==> src/rtl/xs_if.sv <==
// xs_if: bundle for the s/x/g start-count-acknowledge initiator.
//   go, n_high : software start request and programmed x-high count
//   g          : acknowledge from the responder
//   s, x       : start pulse and count-enable stream to the responder
//   busy, done : transaction in flight / one-cycle end-of-transaction pulse
//   pass, fail : sticky result of the last transaction
//   sent       : x-high cycles emitted so far
// master = the generator, slave = whoever drives go/n_high/g.
interface xs_if #(
    parameter int CNT_W = 5
) ();
    logic             go;
    logic [CNT_W-1:0] n_high;
    logic             g;
    logic             s;
    logic             x;
    logic             busy;
    logic             done;
    logic             pass;
    logic             fail;
    logic [CNT_W-1:0] sent;

    modport master (
        input  go, n_high, g,
        output s, x, busy, done, pass, fail, sent
    );

    modport slave (
        output go, n_high, g,
        input  s, x, busy, done, pass, fail, sent
    );
endinterface

==> src/rtl/xs_stim_gen.sv <==
// xs_stim_gen: initiator for the s/x/g interface.
// On go (IDLE only) it pulses s for one cycle, emits n_high x-high cycles
// in runs of at most RUN_LEN separated by single x-low gaps, then waits up
// to TMO cycles for g. done pulses once at the end with pass or fail held.
// Ports:
//   clk   : rising-edge clock
//   reset : asynchronous active-high reset
//   bus   : xs_if.master (go, n_high, g in; s, x, busy, done, pass, fail, sent out)
// All outputs are flops; s/x/busy/done are registered from the next state
// so they line up with the state they describe.
module xs_stim_gen #(
    parameter int CNT_W   = 5,
    parameter int RUN_LEN = 4,
    parameter int TMO     = 8
) (
    input logic  clk,
    input logic  reset,
    xs_if.master bus
);
    localparam logic [2:0] IDLE   = 3'd0;
    localparam logic [2:0] START  = 3'd1;
    localparam logic [2:0] RUN    = 3'd2;
    localparam logic [2:0] GAP    = 3'd3;
    localparam logic [2:0] WAIT_G = 3'd4;
    localparam logic [2:0] FIN    = 3'd5;

    localparam logic [3:0] RUN_LAST = 4'(RUN_LEN - 1);
    localparam logic [7:0] TMO_LAST = 8'(TMO - 1);

    logic [2:0]       state, nxt;
    logic [CNT_W-1:0] n_lat;
    logic [CNT_W-1:0] sent_r;
    logic [3:0]       run_cnt;
    logic [7:0]       tmo_cnt;
    logic             last_hi;
    logic             run_full;
    logic             tmo_hit;

    // last_hi has priority over run_full so no gap trails the final high cycle
    assign last_hi  = (sent_r == n_lat - CNT_W'(1));
    assign run_full = (run_cnt == RUN_LAST);
    assign tmo_hit  = (tmo_cnt == TMO_LAST);

    always_comb begin
        nxt = state;
        case (state)
            IDLE:    if (bus.go) nxt = START;
            START:   nxt = (n_lat != '0) ? RUN : WAIT_G;
            RUN: begin
                if (last_hi)       nxt = WAIT_G;
                else if (run_full) nxt = GAP;
            end
            GAP:     nxt = RUN;
            WAIT_G:  if (bus.g || tmo_hit) nxt = FIN;
            FIN:     nxt = IDLE;
            default: nxt = IDLE;
        endcase
    end

    always_ff @(posedge clk or posedge reset) begin
        if (reset) begin
            state    <= IDLE;
            n_lat    <= '0;
            sent_r   <= '0;
            run_cnt  <= '0;
            tmo_cnt  <= '0;
            bus.s    <= 1'b0;
            bus.x    <= 1'b0;
            bus.busy <= 1'b0;
            bus.done <= 1'b0;
            bus.pass <= 1'b0;
            bus.fail <= 1'b0;
        end else begin
            state    <= nxt;
            bus.s    <= (nxt == START);
            bus.x    <= (nxt == RUN);
            bus.busy <= (nxt != IDLE);
            bus.done <= (nxt == FIN);
            case (state)
                IDLE: begin
                    if (bus.go) begin
                        n_lat    <= bus.n_high;
                        sent_r   <= '0;
                        run_cnt  <= '0;
                        tmo_cnt  <= '0;
                        bus.pass <= 1'b0;
                        bus.fail <= 1'b0;
                    end
                end
                RUN: begin
                    sent_r  <= sent_r + CNT_W'(1);
                    run_cnt <= (last_hi || run_full) ? 4'd0 : run_cnt + 4'd1;
                end
                WAIT_G: begin
                    // saturating: never wraps back into a fresh window
                    if (tmo_cnt != 8'hFF) tmo_cnt <= tmo_cnt + 8'd1;
                    if (bus.g)        bus.pass <= 1'b1;
                    else if (tmo_hit) bus.fail <= 1'b1;
                end
                default: ;
            endcase
        end
    end

    assign bus.sent = sent_r;
endmodule
==> src/flat_wrapper.sv <==
// flat-port wrapper written by rule: the top's interface ports become plain ports
module xs_stim_gen_flat 
#(
    parameter int CNT_W   = 5,
    parameter int RUN_LEN = 4,
    parameter int TMO     = 8
)
  (clk, reset, bus_go, bus_n_high, bus_g, bus_s, bus_x, bus_busy, bus_done, bus_pass, bus_fail, bus_sent);
  xs_if #(.CNT_W(CNT_W)) bus_i ();
  input logic clk;
  input logic reset;
  input wire logic [$bits(bus_i.go)-1:0] bus_go;
  input wire logic [$bits(bus_i.n_high)-1:0] bus_n_high;
  input wire logic [$bits(bus_i.g)-1:0] bus_g;
  output wire logic [$bits(bus_i.s)-1:0] bus_s;
  output wire logic [$bits(bus_i.x)-1:0] bus_x;
  output wire logic [$bits(bus_i.busy)-1:0] bus_busy;
  output wire logic [$bits(bus_i.done)-1:0] bus_done;
  output wire logic [$bits(bus_i.pass)-1:0] bus_pass;
  output wire logic [$bits(bus_i.fail)-1:0] bus_fail;
  output wire logic [$bits(bus_i.sent)-1:0] bus_sent;
  assign bus_i.go = bus_go;
  assign bus_i.n_high = bus_n_high;
  assign bus_i.g = bus_g;
  assign bus_s = bus_i.s;
  assign bus_x = bus_i.x;
  assign bus_busy = bus_i.busy;
  assign bus_done = bus_i.done;
  assign bus_pass = bus_i.pass;
  assign bus_fail = bus_i.fail;
  assign bus_sent = bus_i.sent;
  xs_stim_gen #(.CNT_W(CNT_W), .RUN_LEN(RUN_LEN), .TMO(TMO)) u_core (.clk(clk), .reset(reset), .bus(bus_i));
endmodule
==> config.mk <==
export PLATFORM = asap7
export DESIGN_NAME = xs_stim_gen_flat
export DESIGN_NICKNAME = d
export VERILOG_FILES = /design/src/rtl/xs_if.sv /design/src/rtl/xs_stim_gen.sv /design/src/flat_wrapper.sv
export SDC_FILE = /design/constraint.sdc
export NUM_CORES = 1
export LEC_CHECK = 0
export ABC_AREA = 1
export BUFFER_PORTS_ARGS = -buffer_cell BUFx2_ASAP7_75t_R
export CORE_MARGIN = 0.5
export CORE_UTILIZATION = 43
export CORNER = BC
export CTS_BUF_LIST = BUFx4_ASAP7_75t_R BUFx8_ASAP7_75t_R
export CTS_CLUSTER_DIAMETER = 30
export CTS_CLUSTER_SIZE = 40
export DETAILED_ROUTE_END_ITERATION = 8
export PLACE_DENSITY = 0.72
export SLEW_MARGIN = 0
export SYNTH_ARGS = -nofsm -noshare
export SYNTH_HDL_FRONTEND = slang
export SYNTH_SLANG_ARGS = --single-unit
==> constraint.sdc <==
# times in ps, capacitances in fF
create_clock -name clk -period 450 [get_ports clk]
set_input_delay 90 -clock clk [delete_from_list [all_inputs] [get_ports clk]]
set_output_delay 90 -clock clk [all_outputs]
set_load 1 [all_outputs]
# Word level (Yosys, flattened, before mapping)
# Cells that the tools add are included.
# op_classes
add_sub_neg	4
eq_ne	16
n_mux	20
reduce_logical	12
# op_table
operator	count
$mux W8	2
$pmux W8 S2	1
$mux W3	5
$pmux W3 S5	1
$pmux W5 S2	1
$eq A3 B2 Y1 const B	3
$add A8 B1 Y8 const B	1
$eq A8 B3 Y1 const B	1
$mux W4	2
$ne A8 B8 Y1 const B	1
$pmux W4 S2	1
$eq A3 B1 Y1 const B	2
$eq A3 B3 Y1 const B	2
$ne A2 B2 Y1 const B	3
$reduce_and A3 Y1	2
$add A5 B1 Y5 const B	1
$eq A5 B5 Y1	1
$mux W5	1
$reduce_bool A5 Y1	1
$sub A5 B1 Y5 const B	1
$add A4 B1 Y4 const B	1
$eq A4 B2 Y1 const B	1
$mux W1	4
$ne A2 B1 Y1 const B	2
other kinds (7)	11
# word_totals
register_bits	31
out_inout_bits	11
wordCells	63

# Logic depth before layout (Yosys ltp)
# Gate-level depths: netlist of the first run.
# depth
ltp_word	5
ltp_mapped	11
ltp_nobuf	10

# Worst setup path after synthesis of the first run
# OpenSTA, ideal clock, no wires.
# synth_timing
kind	input to register
start	input port bus_go
end	register u_core.tmo_cnt[5]
arrival_time_ps	182.6
t_required_ps	434.5
path_slack_ps	251.9
stages	7
path_buffers	2
cell_sequence	AND3x1 > BUFx3 > INVx1 > NAND2x1 > AO21x1 > BUFx6f > OAI21x1
# synth_via
elab_chain_len	2
# synth_lines
item	line	source
start: declaration	flat_wrapper.sv:12	input wire logic [$bits(bus_i.go)-1:0] bus_go;
$ne A2 B2 Y1 (no line)	-	
$reduce_and A3 Y1 (no line)	-	
end signal: assignment	xs_stim_gen.sv:96	if (tmo_cnt != 8'hFF) tmo_cnt <= tmo_cnt + 8'd1;
end: declaration	xs_stim_gen.sv:34	logic [7:0] tmo_cnt;
# No other way between the ends.
# A chain may end at the register's enable or synchronous reset.

# Final worst setup path of the first run
# layout_timing
start	register u_core.sent_r[2], in the netlist u_core.bus.sent[2]
end	output port bus_sent[2]
# layout_rtl
item	line	source
start: declaration	xs_stim_gen.sv:32	logic [CNT_W-1:0] sent_r;
start signal: assignment	xs_stim_gen.sv:91	sent_r <= sent_r + CNT_W'(1);
end: declaration	flat_wrapper.sv:21	output wire logic [$bits(bus_i.sent)-1:0] bus_sent;
# No word-level cell between the ends.

==> results of run 1 <==
routing by layer:
layer | vias to the layer above | routed length, µm | track usage [%]
M1 | 746 | - | -
M2 | 1031 | 169 | 14.93
M3 | 61 | 206 | 12.45
M4 | 17 | 22 | 1.457
M5 | 0 | 14 | 2.398
M6 | 0 | 0 | 0
M7 | - | 0 | 0
stage by stage:
step | power (mW) | instance area (µm²)
final | 0.6024 | 33.97
after CTS | 0.6059 | 33.97
after floorplan | 0.5235 | 31.13
after global routing | 0.6278 | 33.97
after detailed placement | 0.5418 | 33.36
after global placement | 0.5376 | 33.36
kinds of logic (layout without fill, tap and decap cells):
logic type / after synthesis / count (layout)
AND/OR/NAND/NOR: 84 / 84
buffers and inverters: 49 / 66
AO/OA/AOI/OAI: 47 / 47
flip-flops: 31 / 31
XOR/XNOR: 9 / 9
other: 1 / 31
worst max-delay path, stage by stage (launching register included):
cell,delay [ps]
DFFASRHQNx1,54
INVx1,27
BUFx2,20
power by group through the flow:
| stage | combinational, mW | clock [mW] | sequential (mW) |
|---|---|---|---|
| 6_report | 0.344 | 0.0644 | 0.194 |
| 5_1_grt | 0.362 | 0.0679 | 0.197 |
| 4_1_cts | 0.346 | 0.0656 | 0.194 |
| 3_5_place_dp | 0.345 | 0 | 0.196 |
| 3_3_place_gp | 0.342 | 0 | 0.196 |
| 2_1_floorplan | 0.345 | 0 | 0.178 |
worst max path at each step:
stage | startpoint | to | depth (start not counted) | slack (ps)
2_1_floorplan | bus_go | u_core.tmo_cnt[5]$_DFFE_PP0P_ | 7 | 252
3_3_place_gp | bus_go | u_core.tmo_cnt[2]$_DFFE_PP0P_ | 6 | 194
3_5_place_dp | bus_go | u_core.tmo_cnt[3]$_DFFE_PP0P_ | 6 | 191
4_1_cts | u_core.bus.sent[2]$_DFFE_PP0P_ | bus_sent[2] | 2 | 218
5_1_grt | u_core.bus.sent[2]$_DFFE_PP0P_ | bus_sent[2] | 2 | 214
6_report | u_core.bus.sent[2]$_DFFE_PP0P_ | bus_sent[2] | 2 | 218
area by class of cell:
class	count	area, µm²	area share (%)
tap	60	1.750	5.150
sequential	31	11.75	34.59
inverter	41	1.852	5.451
clock buffer	6	0.6124	1.803
multi-input combinational	140	15.27	44.94
tie	31	1.356	3.991
timing repair buffer	19	1.385	4.077
placed cells by master, fill, tap and decap left out, types with 3 or more instances in the layout:
cell type,Yosys,layout
DFFASRHQNx1,31,31
NAND2x1,24,24
AO32x1,3,3
BUFx4,0,6
NOR2x1,26,26
INVx1,37,37
NOR2x2,5,5
BUFx2,2,19
AOI21x1,6,6
XOR2x2,7,7
NAND3x1,3,3
TIEHIx1,1,31
INVx2,4,4
AND3x1,7,7
AND2x2,6,6
AO21x1,13,13
OAI21x1,23,23
NAND2x2,6,6
flip-flops by register name, summed over array words and instances (netlist names), 3 cells and up:
name             count
u_core.bus.sent      5
u_core.run_cnt       4
u_core.state         3
u_core.n_lat         5
u_core.tmo_cnt       8
==> out/results.txt, run 1 <==
result of the run: complete, no violations
GP Congestion: 0.5183
CTS Hold Bufs: 0
Final HPWL DP: 322.2 µm
starting density of the core: 44.55%
CP arrival: 142 ps
XOR/XNOR share of the synthesized area: 4.841%
PostCTS Resize Cnt: 0
clock latency on the worst-skew pair: 40 ps
largest cells by area after synthesis: DFFASRHQNx1 (39%), OAI21x1 (9.0%), NOR2x1 (7.6%)
area share of fa/ha/maj cells after synthesis: 0%
share of cells above drive strength 1: 22.39%
CTS tree: built
P&R area growth vs syn: 13.94%
IO Port Bufs: 19
Die W: 9.327 µm
maximum VDD drop: 3.709 mV
first-pass GRT wire length: 727 µm
Clk pwr share: 10.7%
Synth top area share: 39.41%
Final Worst Setup Slack: 218.5 ps
largest net degree at the start of global routing: 32
# DRC: 0
Clock Sinks: 31
area leader, netlist: DFFASRHQNx1
Tightest Pin Transition: 192.6 ps
Synth top cells by count: INVx1 (37), DFFASRHQNx1 (31), NOR2x1 (26), NAND2x1 (24), OAI21x1 (23)
Max Cap Violations: 0
ANT nets after route: 0
reg2reg path depth: 6
Worst Hold Path EP: u_core.tmo_cnt[4]$_DFFE_PP0P_
post-synthesis compound-gate area fraction: 17.02%
CP required: 360 ps
# placed instances: 322
antenna cells: 0
final hold vios: 0
Die Ht: 9.327 µm
CP max FO: 6
FF-to-FF End: u_core.tmo_cnt[3]$_DFFE_PP0P_
first drt pass iteration count: 2
hold path depth: 1
#FFs+latches synth: 31
Core Region: 66.92 µm²
Setup violations, final: 0
Wirelength per Cell: 1.256 µm
Final min period: 231.5 ps
Worst R2R Setup Slack: 225 ps
P_int: 311.6 µW
Sw Share: 48.28%
WS Path Type: register to output pin
I/O Pins: 20
Avg Cell Area, Syn: 0.1349 µm²
Critical Path Sink Type: output pin
count leader, synth: INVx1
Hold Crit Class: register to register
Synth Warn #: 1
pre-CTS setup slack: 191.4 ps
Post-CTS Setup Bufs: 0
final hold slack: 38.29 ps
total CTS buffers: 5
Switch Pwr: 290.9 µW
GRT overflow: 0
Via density: 5.655
Unique masters post-synth: 27
Fill cells: 336
Die Area: 86.99 µm²
reg-to-reg startpoint: u_core.state[0]$_DFF_PP0_
CTS root buffer: BUFx4
hold_sp: u_core.tmo_cnt[4]$_DFFE_PP0P_
Routed WL: 412 µm
post-synthesis simple-gate area fraction: 29.34%
fin. max-slew vios: 0
row count: 30
Total Nets Final: 278
Setup TNS Final: 0 ps
Main synth FF type: DFFASRHQNx1
total track usage: 6.363%
vias in the first global route: 1732
f_max: 4319 MHz
Post-Synthesis Cells: 221
htree depth: 2
Via Count: 1855
Tcrit/Tclk final: 51.45%
Sequential Power Share: 32.2%
register area share after synthesis: 39.41%
P per Cell Area: 17730 mW/mm²
Core Util, Final: 50.76%
Post-Synthesis Cell Area: 29.82 µm²
Clock Path Buffers: 2
largest family of logic cells by synthesized area: simple AND/OR/NAND/NOR gates
unrepaired setup endpoints after global routing: no
Leak: 16.26 nW
post-route insts no fill: 328
max_slew headroom: 39.81%
DR iter-0 viols: 25
Synth async-reset ratio: 100.0%
Comb power frac: 57.1%
CP startpoint kind: register
Final Skew: 2.338 ps
Clock transition at path regs: 14 ps
No activity file was read; power rests on OpenSTA's default activity.
==> run 2: changes to the inputs <==
clock period = 220 ps   (was 450 ps; I/O delays follow)
==> out/results.txt, run 2 (synthesis gave the netlist of run 1 again) <==
commonest non-fill, non-tap cell in the layout: INVx1
Clock Sinks: 31 (unchanged)
Via Count: 1860 (+0.27%)
Leak: 17.29 nW (+6.3%)
first-pass GRT wire length: 722 µm (-0.69%)
Routed WL: 414 µm (+0.49%)
I/O Pins: 20 (unchanged)
Critical Path Sink Type: register
maximum VDD drop: 7.627 mV (+110%)
CP startpoint kind: register
first drt pass iteration count: 4 (+2)
f_max: 4840 MHz
CP required: 247 ps (-113 ps)
row count: 30 (unchanged)
Die W: 9.327 µm (unchanged)
starting density of the core: 44.55% (unchanged)
share of cells above drive strength 1: 25.45% (+3.1 points)
IO Port Bufs: 19 (unchanged)
pre-CTS setup slack: 16.09 ps (-175.3 ps)
Tightest Pin Transition: 69.30 ps (-123.3 ps)
Via density: 5.487 (-3.0%)
largest net degree at the start of global routing: 32 (unchanged)
GP Congestion: 0.5425 (+4.7%)
ANT nets after route: 0 (unchanged)
Final Skew: 2.653 ps (+0.3148 ps)
CTS Hold Bufs: 0 (unchanged)
antenna cells: 0 (unchanged)
Clock Path Buffers: 2 (unchanged)
fin. max-slew vios: 0 (unchanged)
Hold Crit Class: input port to register
WS Path Type: register to register
P&R area growth vs syn: 17.26%
Total Nets Final: 287 (+3.2%)
GRT overflow: 0 (unchanged)
Largest Register: u_core.tmo_cnt
total CTS buffers: 5 (unchanged)
Core Region: 66.92 µm² (unchanged)
unrepaired setup endpoints after global routing: no
PostCTS Resize Cnt: 0 (unchanged)
sequential cell area: 11.75 µm² (unchanged)
flip-flop count of the largest register after layout: 8 (unchanged)
Die Ht: 9.327 µm (unchanged)
Final min period: 206.6 ps
clock latency on the worst-skew pair: 41 ps (about the same)
Core Util, Final: 52.24% (+1.5 points)
# DRC: 0 (unchanged)
final hold vios: 0 (unchanged)
most frequent cells in the layout: INVx1 (37), DFFASRHQNx1 (31), TIEHIx1 (31), NOR2x1 (26), NAND2x1 (24)
Setup violations, final: 0 (unchanged)
Pwr Total: 1.283 mW (+110%)
Final Worst Setup Slack: 13.37 ps (-205.1 ps)
max_slew headroom: 78.34% (+39 points)
DR iter-0 viols: 36 (+44%)
Post-CTS Setup Bufs: 0 (unchanged)
CTS tree: built
result of the run: complete, no violations
Setup TNS Final: 0 ps (unchanged)
CP arrival: 233 ps (+92 ps)
Max Cap Violations: 0 (unchanged)
Tcrit/Tclk final: 93.92%
Final HPWL DP: 330.6 µm (+2.6%)
Fill cells: 353 (+5.1%)
CP max FO: 5 (-1)
Die Area: 86.99 µm² (unchanged)
P per Cell Area: 36690 mW/mm² (+110%)
vias in the first global route: 1746 (+0.81%)
CTS root buffer: BUFx4
Wirelength per Cell: 1.221 µm (-2.8%)
area occupied by multi-input gates: 15.27 µm² (unchanged)
Clock transition at path regs: 16 ps (+2 ps)
htree depth: 2 (unchanged)
total track usage: 6.399% (+0.036 points)
[run 2: cell count changes in the layout (fill, tap and decap cells not counted), sizes merged]
cell and change:
INV +2, BUF +9
[run 2: final timing paths]
check / startpoint / endpoint / slack, ps / cells after the start
min in group asynchronous: reset / u_core.tmo_cnt[7]$_DFFE_PP0P_ / 25 / 3
setup reg to reg: u_core.n_lat[0]$_DFFE_PP0P_ / u_core.run_cnt[3]$_DFFE_PP0P_ / 13 / 9
setup / recovery: u_core.n_lat[0]$_DFFE_PP0P_ / u_core.run_cnt[3]$_DFFE_PP0P_ / 13 / 9
max in group asynchronous: reset / u_core.run_cnt[3]$_DFFE_PP0P_ / 177 / 3
hold / removal: bus_n_high[2] / u_core.n_lat[2]$_DFFE_PP0P_ / 14 / 2
hold reg to reg: u_core.tmo_cnt[4]$_DFFE_PP0P_ / u_core.tmo_cnt[4]$_DFFE_PP0P_ / 38 / 1
[run 2: routing by layer]
metal | part of all wire [%] | GRT usage [%] | wire length (µm) | vias up
M1 | - | - | - | 766
M2 | 39 | 14.33 | 162 | 1015
M3 | 51 | 12.99 | 211 | 60
M4 | 6.3 | 1.504 | 26 | 19
M5 | 3.1 | 2.496 | 13 | 0
M6 | 0 | 0 | 0 | 0
M7 | 0 | 0 | 0 | -
[run 2: critical path: stages (launching register included)]
cell and delay, ps:
DFFASRHQNx1 66, NAND2x2 23, NOR2x2 13, NOR2x1 14
NOR2x1 11, OAI21x1 12, NOR2x1 14, NAND2x2 15
NAND2x2 13, OAI21x1 10
[run 2: power by group]
| part | switching [mW] | total [mW] | leakage [nW] | internal (mW) |
|---|---|---|---|---|
| Combinational | 0.446 | 0.754 | 13.3 | 0.307 |
| Clock | 0.0773 | 0.156 | 0.614 | 0.0784 |
| Sequential | 0.0865 | 0.373 | 3.35 | 0.287 |
| Total | 0.610 | 1.28 | 17.3 | 0.673 |
[run 2: final cells by class]
| type | instances | area share (%) |
|---|---|---|
| Tie cell | 31 | 3.878 |
| Multi-Input combinational cell | 140 | 43.66 |
| Sequential cell | 31 | 33.61 |
| Clock inverter | 2 | 0.3753 |
| Tap cell | 60 | 5.004 |
| Inverter | 41 | 5.296 |
| Timing Repair Buffer | 28 | 6.214 |
| Clock buffer | 6 | 1.960 |
[run 2: metrics by stage]
step | instance area (µm²) | instances | hold WS [ps]
finish | 34.96 | 339 | 14.38
global route | 34.96 | 339 | 13.03
CTS | 34.96 | 339 | 14.10
detailed placement | 34.15 | 331 | 38.17
global placement | 34.15 | 331 | 38.01
floorplan | 31.13 | 251 | 36.88
